**src/rtl/dsp_frame_sequencer.sv**
```systemverilog
// ---------------------------------------------------------------------------
// dsp_frame_sequencer
//
// Per-sample-period controller for the DSP core.  On every accepted audio
// sample tick it latches the live input samples into the core input bank,
// strobes the core start, and watches the program until the core reports
// done.  The core results are then captured into a stable output bank.
// Dropped ticks (overruns) and watchdog aborts (hangs) are counted.
//
// Optional build macro:
//   DSP_CYCLE_STATS_EN  when defined, peak_cycles tracks the largest
//                       start-to-done cycle count (strobe cycle through done
//                       cycle, inclusive); when undefined peak_cycles is 0.
//
// Ports:
//   clk           system clock, rising edge
//   reset         asynchronous reset, active low
//   enable        1 = accept sample ticks; 0 = finish current frame then idle
//   sample_tick   one-cycle pulse per audio sample period
//   in_samples    NUM_CH live samples, channel i at [i*SAMPLE_W +: SAMPLE_W]
//   core_inputs   latched bank presented to the core (same packing)
//   core_start    one-cycle start strobe to the core
//   core_done     one-cycle pulse from the core: program finished
//   core_outputs  core results, valid in the core_done cycle
//   out_samples   captured results, held until the next capture
//   out_valid     one-cycle pulse: out_samples updated this cycle
//   busy          1 while a frame is running
//   clear_err     synchronous clear of overrun_cnt, timeout_cnt, peak_cycles
//   overrun_cnt   ticks dropped while a frame was running (saturating)
//   timeout_cnt   frames aborted by the watchdog (saturating)
//   peak_cycles   largest start-to-done cycle count observed
// ---------------------------------------------------------------------------
module dsp_frame_sequencer #(
   parameter int NUM_CH     = 8,
   parameter int SAMPLE_W   = 36,
   parameter int MAX_CYCLES = 1024,
   parameter int CNT_W      = 16
) (
   input  logic                         clk,
   input  logic                         reset,
   input  logic                         enable,
   input  logic                         sample_tick,
   input  logic [NUM_CH*SAMPLE_W-1:0]   in_samples,
   output logic [NUM_CH*SAMPLE_W-1:0]   core_inputs,
   output logic                         core_start,
   input  logic                         core_done,
   input  logic [NUM_CH*SAMPLE_W-1:0]   core_outputs,
   output logic [NUM_CH*SAMPLE_W-1:0]   out_samples,
   output logic                         out_valid,
   output logic                         busy,
   input  logic                         clear_err,
   output logic [CNT_W-1:0]             overrun_cnt,
   output logic [CNT_W-1:0]             timeout_cnt,
   output logic [CNT_W-1:0]             peak_cycles
);

   localparam int RUN_W = (MAX_CYCLES > 2) ? $clog2(MAX_CYCLES) : 1;
   localparam logic [RUN_W-1:0] RUN_LAST = RUN_W'(MAX_CYCLES - 1);
   localparam logic [CNT_W-1:0] CNT_MAX  = {CNT_W{1'b1}};

   typedef enum logic [0:0] {
      ST_IDLE = 1'b0,
      ST_RUN  = 1'b1
   } state_t;

   state_t             state_r;
   state_t             next_state_s;
   logic [RUN_W-1:0]   run_cnt_r;
   logic               done_s;
   logic               start_s;
   logic               capture_s;
   logic               overrun_s;
   logic               timeout_s;

   function automatic logic [CNT_W-1:0] sat_inc(input logic [CNT_W-1:0] value);
      if (value == CNT_MAX) begin
         return CNT_MAX;
      end else begin
         return value + CNT_W'(1);
      end
   endfunction

   // Next-state and per-cycle event decode.
   always_comb begin
      next_state_s = state_r;
      start_s      = 1'b0;
      capture_s    = 1'b0;
      overrun_s    = 1'b0;
      timeout_s    = 1'b0;
      // core_start is high exactly in the strobe cycle; a done seen then is ignored
      done_s       = core_done & ~core_start;
      case (state_r)
         ST_IDLE: begin
            if (sample_tick && enable) begin
               start_s      = 1'b1;
               next_state_s = ST_RUN;
            end else begin
               next_state_s = ST_IDLE;
            end
         end
         ST_RUN: begin
            if (done_s) begin
               capture_s = 1'b1;
               // a tick coinciding with done chains straight into the next frame
               if (sample_tick && enable) begin
                  start_s      = 1'b1;
                  next_state_s = ST_RUN;
               end else begin
                  next_state_s = ST_IDLE;
               end
            end else begin
               overrun_s = sample_tick;
               if (run_cnt_r == RUN_LAST) begin
                  timeout_s    = 1'b1;
                  next_state_s = ST_IDLE;
               end else begin
                  next_state_s = ST_RUN;
               end
            end
         end
         default: begin
            next_state_s = ST_IDLE;
         end
      endcase
   end

   // State register, control strobes and run-cycle counter.
   always_ff @(posedge clk or negedge reset) begin
      if (!reset) begin
         state_r    <= ST_IDLE;
         core_start <= 1'b0;
         out_valid  <= 1'b0;
         busy       <= 1'b0;
         run_cnt_r  <= {RUN_W{1'b0}};
      end else begin
         state_r    <= next_state_s;
         core_start <= start_s;
         out_valid  <= capture_s;
         busy       <= (next_state_s == ST_RUN);
         if (start_s) begin
            run_cnt_r <= {RUN_W{1'b0}};
         end else if (state_r == ST_RUN) begin
            run_cnt_r <= run_cnt_r + RUN_W'(1);
         end else begin
            run_cnt_r <= run_cnt_r;
         end
      end
   end

   // Core input bank and captured output bank.
   always_ff @(posedge clk or negedge reset) begin
      if (!reset) begin
         core_inputs <= {(NUM_CH*SAMPLE_W){1'b0}};
         out_samples <= {(NUM_CH*SAMPLE_W){1'b0}};
      end else begin
         if (start_s) begin
            core_inputs <= in_samples;
         end
         if (capture_s) begin
            out_samples <= core_outputs;
         end
      end
   end

   // Error counters; clear_err wins over a same-cycle increment.
   always_ff @(posedge clk or negedge reset) begin
      if (!reset) begin
         overrun_cnt <= {CNT_W{1'b0}};
         timeout_cnt <= {CNT_W{1'b0}};
      end else if (clear_err) begin
         overrun_cnt <= {CNT_W{1'b0}};
         timeout_cnt <= {CNT_W{1'b0}};
      end else begin
         if (overrun_s) begin
            overrun_cnt <= sat_inc(overrun_cnt);
         end
         if (timeout_s) begin
            timeout_cnt <= sat_inc(timeout_cnt);
         end
      end
   end

`ifdef DSP_CYCLE_STATS_EN
   logic [CNT_W-1:0] frame_cycles_s;

   // run_cnt is 0 in the strobe cycle, so +1 counts strobe through done inclusive.
   assign frame_cycles_s = CNT_W'(run_cnt_r) + CNT_W'(1);

   // Peak start-to-done tracker, updated on each capture.
   always_ff @(posedge clk or negedge reset) begin
      if (!reset) begin
         peak_cycles <= {CNT_W{1'b0}};
      end else if (clear_err) begin
         peak_cycles <= {CNT_W{1'b0}};
      end else if (capture_s && (frame_cycles_s > peak_cycles)) begin
         peak_cycles <= frame_cycles_s;
      end
   end
`else
   assign peak_cycles = {CNT_W{1'b0}};
`endif

endmodule

```
**config.mk**
```make
export PLATFORM = ihp-sg13g2
export DESIGN_NAME = dsp_frame_sequencer
export DESIGN_NICKNAME = d
export VERILOG_FILES = /design/src/rtl/dsp_frame_sequencer.sv
export SDC_FILE = /design/constraint.sdc
export NUM_CORES = 1
export LEC_CHECK = 0
export ABC_AREA = 1
export BUFFER_PORTS_ARGS = -buffer_cell sg13g2_buf_4
export CORE_ASPECT_RATIO = 1.2
export CORE_MARGIN = 24
export CORE_UTILIZATION = 27
export DETAILED_ROUTE_END_ITERATION = 10
export SKIP_CTS_REPAIR_TIMING = 1
export SYNTH_ARGS = -nofsm -noshare
export SYNTH_HDL_FRONTEND = slang
export SYNTH_SLANG_ARGS = --single-unit
```
**constraint.sdc**
```tcl
create_clock -name clk -period 2.05 [get_ports clk]
set_input_delay 0.1025 -clock clk [delete_from_list [all_inputs] [get_ports clk]]
set_output_delay 0.1025 -clock clk [all_outputs]
set_load 0.05 [all_outputs]
```
==> results of run 1 <==
[final timing paths]
kind | to | startpoint | depth (start not counted) | slack [ns]
max in group asynchronous | out_samples[192] | reset | 5 | 1.19
min in group clk | state_r | core_done | 5 | 0.20
worst min register to register | run_cnt_r[3] | run_cnt_r[3] | 2 | 0.31
worst max register to register | overrun_cnt[7] | overrun_cnt[0] | 11 | 0.25
worst max-delay path | overrun_cnt[7] | overrun_cnt[0] | 11 | 0.25
worst min-delay path | core_inputs[202] | reset | 2 | 0.13
[registers in the layout, summed over array words and instances (netlist names)]
name,cells
core_inputs,288
out_samples,288
overrun_cnt,16
timeout_cnt,16
run_cnt_r,10
core_start,1
out_valid,1
state_r,1
[cell usage in the layout (no fill, tap or decap), drive strengths merged]
cell type,synthesis,final
dfrbpq,621,621
mux2,576,576
nand2,125,125
antennanp,0,2
nor3,11,11
xnor2,21,21
nor2,23,23
nor2b,2,2
nor4,2,2
dlygate4sd3,0,579
a21oi,8,8
buf,106,1529
nand3,4,4
o21ai,11,11
inv,30,30
nand2b,7,7
nand4,6,6
tielo,1,16
and2,4,4
[routing by layer]
layer,track usage (%),vias up
Metal5,0.00833,-
Metal4,0.113,16
Metal3,14.1,437
Metal2,24.3,10300
Metal1,-,9923
[power by group]
group / switching (mW) / internal [mW] / total [mW]
Combinational: 6.78 / 4.94 / 11.7
Clock: 3.73 / 6.91 / 10.6
Sequential: 1.08 / 19.5 / 20.6
Total: 11.6 / 31.4 / 43.0
[kinds of logic (layout without fill, tap and decap cells)]
| kind of cell | Yosys count | in the layout | share of synthesized area [%] |
|---|---|---|---|
| multiplexers | 576 | 576 | 23.7 |
| AND/OR/NAND/NOR | 184 | 184 | 3.58 |
| flip-flops | 621 | 621 | 69.1 |
| buffers and inverters | 136 | 2138 | 2.46 |
| AO/OA/AOI/OAI | 19 | 19 | 0.392 |
| other | 1 | 18 | 0.0165 |
| XOR/XNOR | 21 | 21 | 0.692 |
[per-stage QoR]
stage	setup slack, ns	power, mW	instances	hold WS [ns]	utilization (%)
global route	0.00881	44.1	3576	0.0973	47.3
detailed placement	0.132	31.5	2892	0.277	38.6
floorplan	0.269	26.2	1573	0.200	-
finish	0.254	43.0	3577	0.134	47.3
CTS	0.154	42.1	2990	-0.201	41.4
global placement	0.162	31.5	2892	0.273	38.6
[area by class of cell]
type | count | area, µm² | share of cell area (%)
tie cells | 16 | 116 | 0.152
diodes | 2 | 10.9 | 0.0143
clock buffers | 98 | 4420 | 5.79
inverters | 30 | 165 | 0.216
multi-input cells | 800 | 12500 | 16.4
repair buffers | 2010 | 28700 | 37.6
flip-flops and latches | 621 | 30400 | 39.9
[critical path: stages, from the launching register on]
cell and delay [ns]:
dfrbpq_1 0.24, nand2_2 0.11, nor3_2 0.15, nand4_1 0.18, nor3_2 0.12, nand4_1 0.20
nor3_2 0.20, nand3_1 0.18, buf_1 0.17, nand2_1 0.05, nand2_1 0.05, nand2_1 0.04
==> flow_metrics.env, run 1 <==
export IMPL_synthesis_area_um2=44000
export IMPL_wl_per_cell_um=47.1
export IMPL_cap_violations=0
export IMPL_synth_top_area_share_pct=69.1
export IMPL_grt_pass1_wl_mm=199
export IMPL_vias=20700
export IMPL_clockRootBuffer="buf_16"
export IMPL_fin_area_um2=76300
export IMPL_fp_dieW_um=417
export IMPL_drive_above_1_share_pct=38.2
export IMPL_globalRouteTotalUtil_pct=9.39
export IMPL_cp_required_ns=2.27
export IMPL_yosysSeqAreaShare_pct=69.1
export IMPL_max_slew_margin_rel_pct=80.4
export IMPL_clock_path_buffers=3
export IMPL_synth_ff_latch_count=621
export IMPL_fin_nets=4156
export IMPL_port_buffers=1192
export IMPL_place_gp_congestion=0.650
export IMPL_tightestPinTransition_ns=0.491
export IMPL_synthDistinctLibCells=24
export IMPL_grt_overflow_total=0
export IMPL_grt_max_degree=17
export IMPL_die_y_um=490
export IMPL_critical_path_class="reg -> reg"
export IMPL_h_tree_depth=4
export IMPL_numCtsBuffers=95
export IMPL_drt_metal2_wl_mm=96.7
export IMPL_fin_tns_setup_ns=0
export IMPL_fin_crit_sh_pct=87.6
export IMPL_placed_area_um2=62400
export IMPL_status="finished with violations"
export IMPL_worst_ep_arrival_time_ns=2.02
export IMPL_fmax_mhz=557
export IMPL_period_minus_slack_ns=1.80
export IMPL_yosys_top_cells_count="dfrbpq_1, mux2_1, buf_1"
export IMPL_powerDensity_nw_per_um2=563
export IMPL_top_layer="Metal5"
export IMPL_hpwl_mm=133
export IMPL_rows=116
export IMPL_drt_first_pass_iters=6
export IMPL_core_area_um2=161000
export IMPL_drt_iter0_drc=1308
export IMPL_slew_violations=0
export IMPL_clk_latency_ns=0.34
export IMPL_cts_num_sinks=621
export IMPL_metal3_length_mm=67.0
export IMPL_yosysTopAreaCell="dfrbpq_1"
export IMPL_tritoncts="done"
export IMPL_area_growth_pct=73.4
export IMPL_synth_main_ff_cell="dfrbpq_1"
export IMPL_synth_warnings=1
export IMPL_antenna_left=0
export IMPL_avgSynthCellArea_um2=28.3
export IMPL_finalSetupViolCount=0
export IMPL_tapCellCount=0
export IMPL_clk_pin_slew_ns=0.02
export IMPL_synthMostInstantiatedCell="dfrbpq_1"
export IMPL_final_setup_skew_ns=0.00689
export IMPL_vdd_ir_drop_max_mv=12.0
export IMPL_grt_pass1_vias=19200
export IMPL_cp_start_kind="register"
export IMPL_rsz0062_at_grt="no"
export IMPL_synth_cells=1558
export IMPL_violations="fanout limit"
export IMPL_fill_cells=8348
export IMPL_cp_max_fo=7
export IMPL_drv_fanout=2
export IMPL_ys_top_cells_by_area="dfrbpq_1, mux2_1, buf_1"
export IMPL_wl_metal4_mm=4.50
export IMPL_hold_violations=0
export IMPL_ios=1209
export IMPL_grt_antenna_before_repair=6
export IMPL_vias_per_cell=5.79
export IMPL_wl_mm=168
export IMPL_cp_end_kind="register"
export IMPL_power_leakage_nw=6270
export IMPL_start_util_pct=27.3
export IMPL_remaining_drc_errors=0
export IMPL_dieArea_um2=204000
export IMPL_min_path_type="in -> async"
Power figures use the tool's default switching activity.
==> run 2, diff against run 1 <==
--- a/config.mk
+++ b/config.mk
@@ -11,6 +11,7 @@
 export CORE_MARGIN = 24
 export CORE_UTILIZATION = 27
 export DETAILED_ROUTE_END_ITERATION = 10
+export MAX_ROUTING_LAYER = Metal4
 export SKIP_CTS_REPAIR_TIMING = 1
 export SYNTH_ARGS = -nofsm -noshare
 export SYNTH_HDL_FRONTEND = slang
==> run 2 against run 1 <==
The run still ends with fanout limit unresolved. Critical path type unchanged. Clock-buffer cell count did not move. Flip-flop and latch count unchanged. Die area did not move. Critical path depth is the same. Critical endpoint unchanged. Sequential power is essentially flat.
==> flow_metrics.env, run 2 (same netlist as run 1, synthesis figures left out) <==
export IMPL_tritoncts="done"
export IMPL_switching_power_mw=11.6
export IMPL_cp_max_fo=7
export IMPL_busiest_layer="Metal2"
export IMPL_drv_fanout=2
export IMPL_final_cell_mix="buf_4, dfrbpq_1, dlygate4sd3_1"
export IMPL_tightestPinTransition_ns=0.488
export IMPL_clk_latency_ns=0.35
export IMPL_numCtsBuffers=95
export IMPL_slew_violations=0
export IMPL_fmax_mhz=554
export IMPL_cp_end_kind="register"
export IMPL_grt_max_degree=17
export IMPL_grt_use_metal4_pct=0.0627
export IMPL_fin_area_um2=76400
export IMPL_layout_area_seq_um2=30400
export IMPL_cp_required_ns=2.28
export IMPL_violations="fanout limit"
export IMPL_hpwl_mm=133
export IMPL_internal_power_mw=31.4
export IMPL_powerDensity_nw_per_um2=562
export IMPL_area_growth_pct=73.5
export IMPL_seq_power_share_pct=48.0
export IMPL_rsz0062_at_grt="no"
export IMPL_grt_pass1_vias=19300
export IMPL_drt_first_pass_iters=6
export IMPL_hold_violations=0
export IMPL_status="finished with violations"
export IMPL_finalSetupViolCount=0
export IMPL_cpPeakStageDelay_ns=0.24
export IMPL_port_buffers=1192
export IMPL_fin_nets=4156
export IMPL_dieArea_um2=204000
export IMPL_critical_path_class="reg -> reg"
export IMPL_combPwrFrac_pct=27.3
export IMPL_top_regs="core_inputs x288, out_samples x288"
export IMPL_max_slew_margin_rel_pct=80.6
export IMPL_cp_start_kind="register"
export IMPL_h_tree_depth=4
export IMPL_die_y_um=490
export IMPL_switching_share_pct=26.9
export IMPL_fin_total_pwr_mw=43.0
export IMPL_final_common_cell="buf_4"
export IMPL_tapCellCount=0
export IMPL_grt_pass1_wl_mm=200
export IMPL_startpoint="overrun_cnt[0]"
export IMPL_wl_per_cell_um=46.9
export IMPL_min_path_type="in -> async"
export IMPL_ios=1209
export IMPL_vias=20700
export IMPL_core_area_um2=161000
export IMPL_p_clk_share_pct=24.8
export IMPL_globalRouteTotalUtil_pct=12.9
export IMPL_clock_path_buffers=3
export IMPL_vias_per_cell=5.79
export IMPL_period_minus_slack_ns=1.80
export IMPL_grt_overflow_total=0
export IMPL_cts_num_sinks=621
export IMPL_r2r_start="overrun_cnt[0]"
export IMPL_critPathTopFamily="simple AND/OR/NAND/NOR gates"
export IMPL_placed_area_um2=62400
export IMPL_antenna_left=0
export IMPL_fp_dieW_um=417
export IMPL_drive_above_1_share_pct=38.2
export IMPL_use_metal3_pct=14.1
export IMPL_multiInputGateArea_um2=12500
export IMPL_fill_cells=8342
export IMPL_fin_crit_sh_pct=88.0
export IMPL_r2r_setup_slack_ns=0.25
export IMPL_vdd_ir_drop_max_mv=12.0
export IMPL_place_gp_congestion=0.821
export IMPL_finalHoldWorstSlack_ns=0.126
export IMPL_use_metal2_pct=24.4
export IMPL_fin_tns_setup_ns=0
export IMPL_wl_mm=168
export IMPL_crit_slowest_cell="dfrbpq_1"
export IMPL_grt_antenna_before_repair=6
export IMPL_crit_chain="nand2_2, nor3_2, nand4_1, nor3_2, nand4_1, nor3_2, nand3_1, buf_1, nand2_1, nand2_1, nand2_1"
export IMPL_clockRootBuffer="buf_16"
export IMPL_clk_pin_slew_ns=0.02
export IMPL_power_leakage_nw=6270
export IMPL_start_util_pct=27.3
export IMPL_cap_violations=0
export IMPL_rows=116
export IMPL_final_setup_skew_ns=0.00689
export IMPL_drt_iter0_drc=1410
export IMPL_remaining_drc_errors=0
export IMPL_worst_ep_arrival_time_ns=2.03
export IMPL_crit_buf_inv=1
## run 2: path summary, 6_finish.rpt
path                               endpoint  cells after the start
max                          overrun_cnt[7]                     11
min                        core_inputs[202]                      2
max reg2reg                  overrun_cnt[7]                     11
min reg2reg                    run_cnt_r[8]                      1
max in group asynchronous  out_samples[279]                      5
min in group clk                    state_r                      5
## run 2: power by group through the flow
stage	Clock (mW)	Combinational [mW]	Sequential, mW
finish	10.6	11.7	20.6
global route	11.2	12.1	20.8
CTS	10.7	10.9	20.6
detailed placement	0	10.9	20.6
global placement	0	10.9	20.6
floorplan	0	1.71	24.5
## run 2: per-stage QoR
| stage | utilization [%] | instances | worst slack [ns] |
|---|---|---|---|
| 2_1_floorplan | - | 1573 | 0.269 |
| 3_3_place_gp | 38.6 | 2892 | 0.162 |
| 3_5_place_dp | 38.6 | 2892 | 0.132 |
| 4_1_cts | 41.4 | 2990 | 0.154 |
| 5_1_grt | 47.3 | 3581 | 0.0113 |
| 6_report | 47.3 | 3582 | 0.246 |
## run 2: area by class of cell
cell class / count / area share (%)
diodes: 7 / 0.0499
inverters: 30 / 0.216
clock buffers: 98 / 5.79
repair buffers: 2010 / 37.6
flip-flops and latches: 621 / 39.8
tie cells: 16 / 0.152
multi-input cells: 800 / 16.4
## run 2: metal layers
metal   vias up  share of wire [%]  wire length (µm)
Metal5        -                  0                 0
Metal2    10400                 58             97100
Metal3      416                 40             67100
Metal1     9928                  -                 -
Metal4        0                2.3              3860
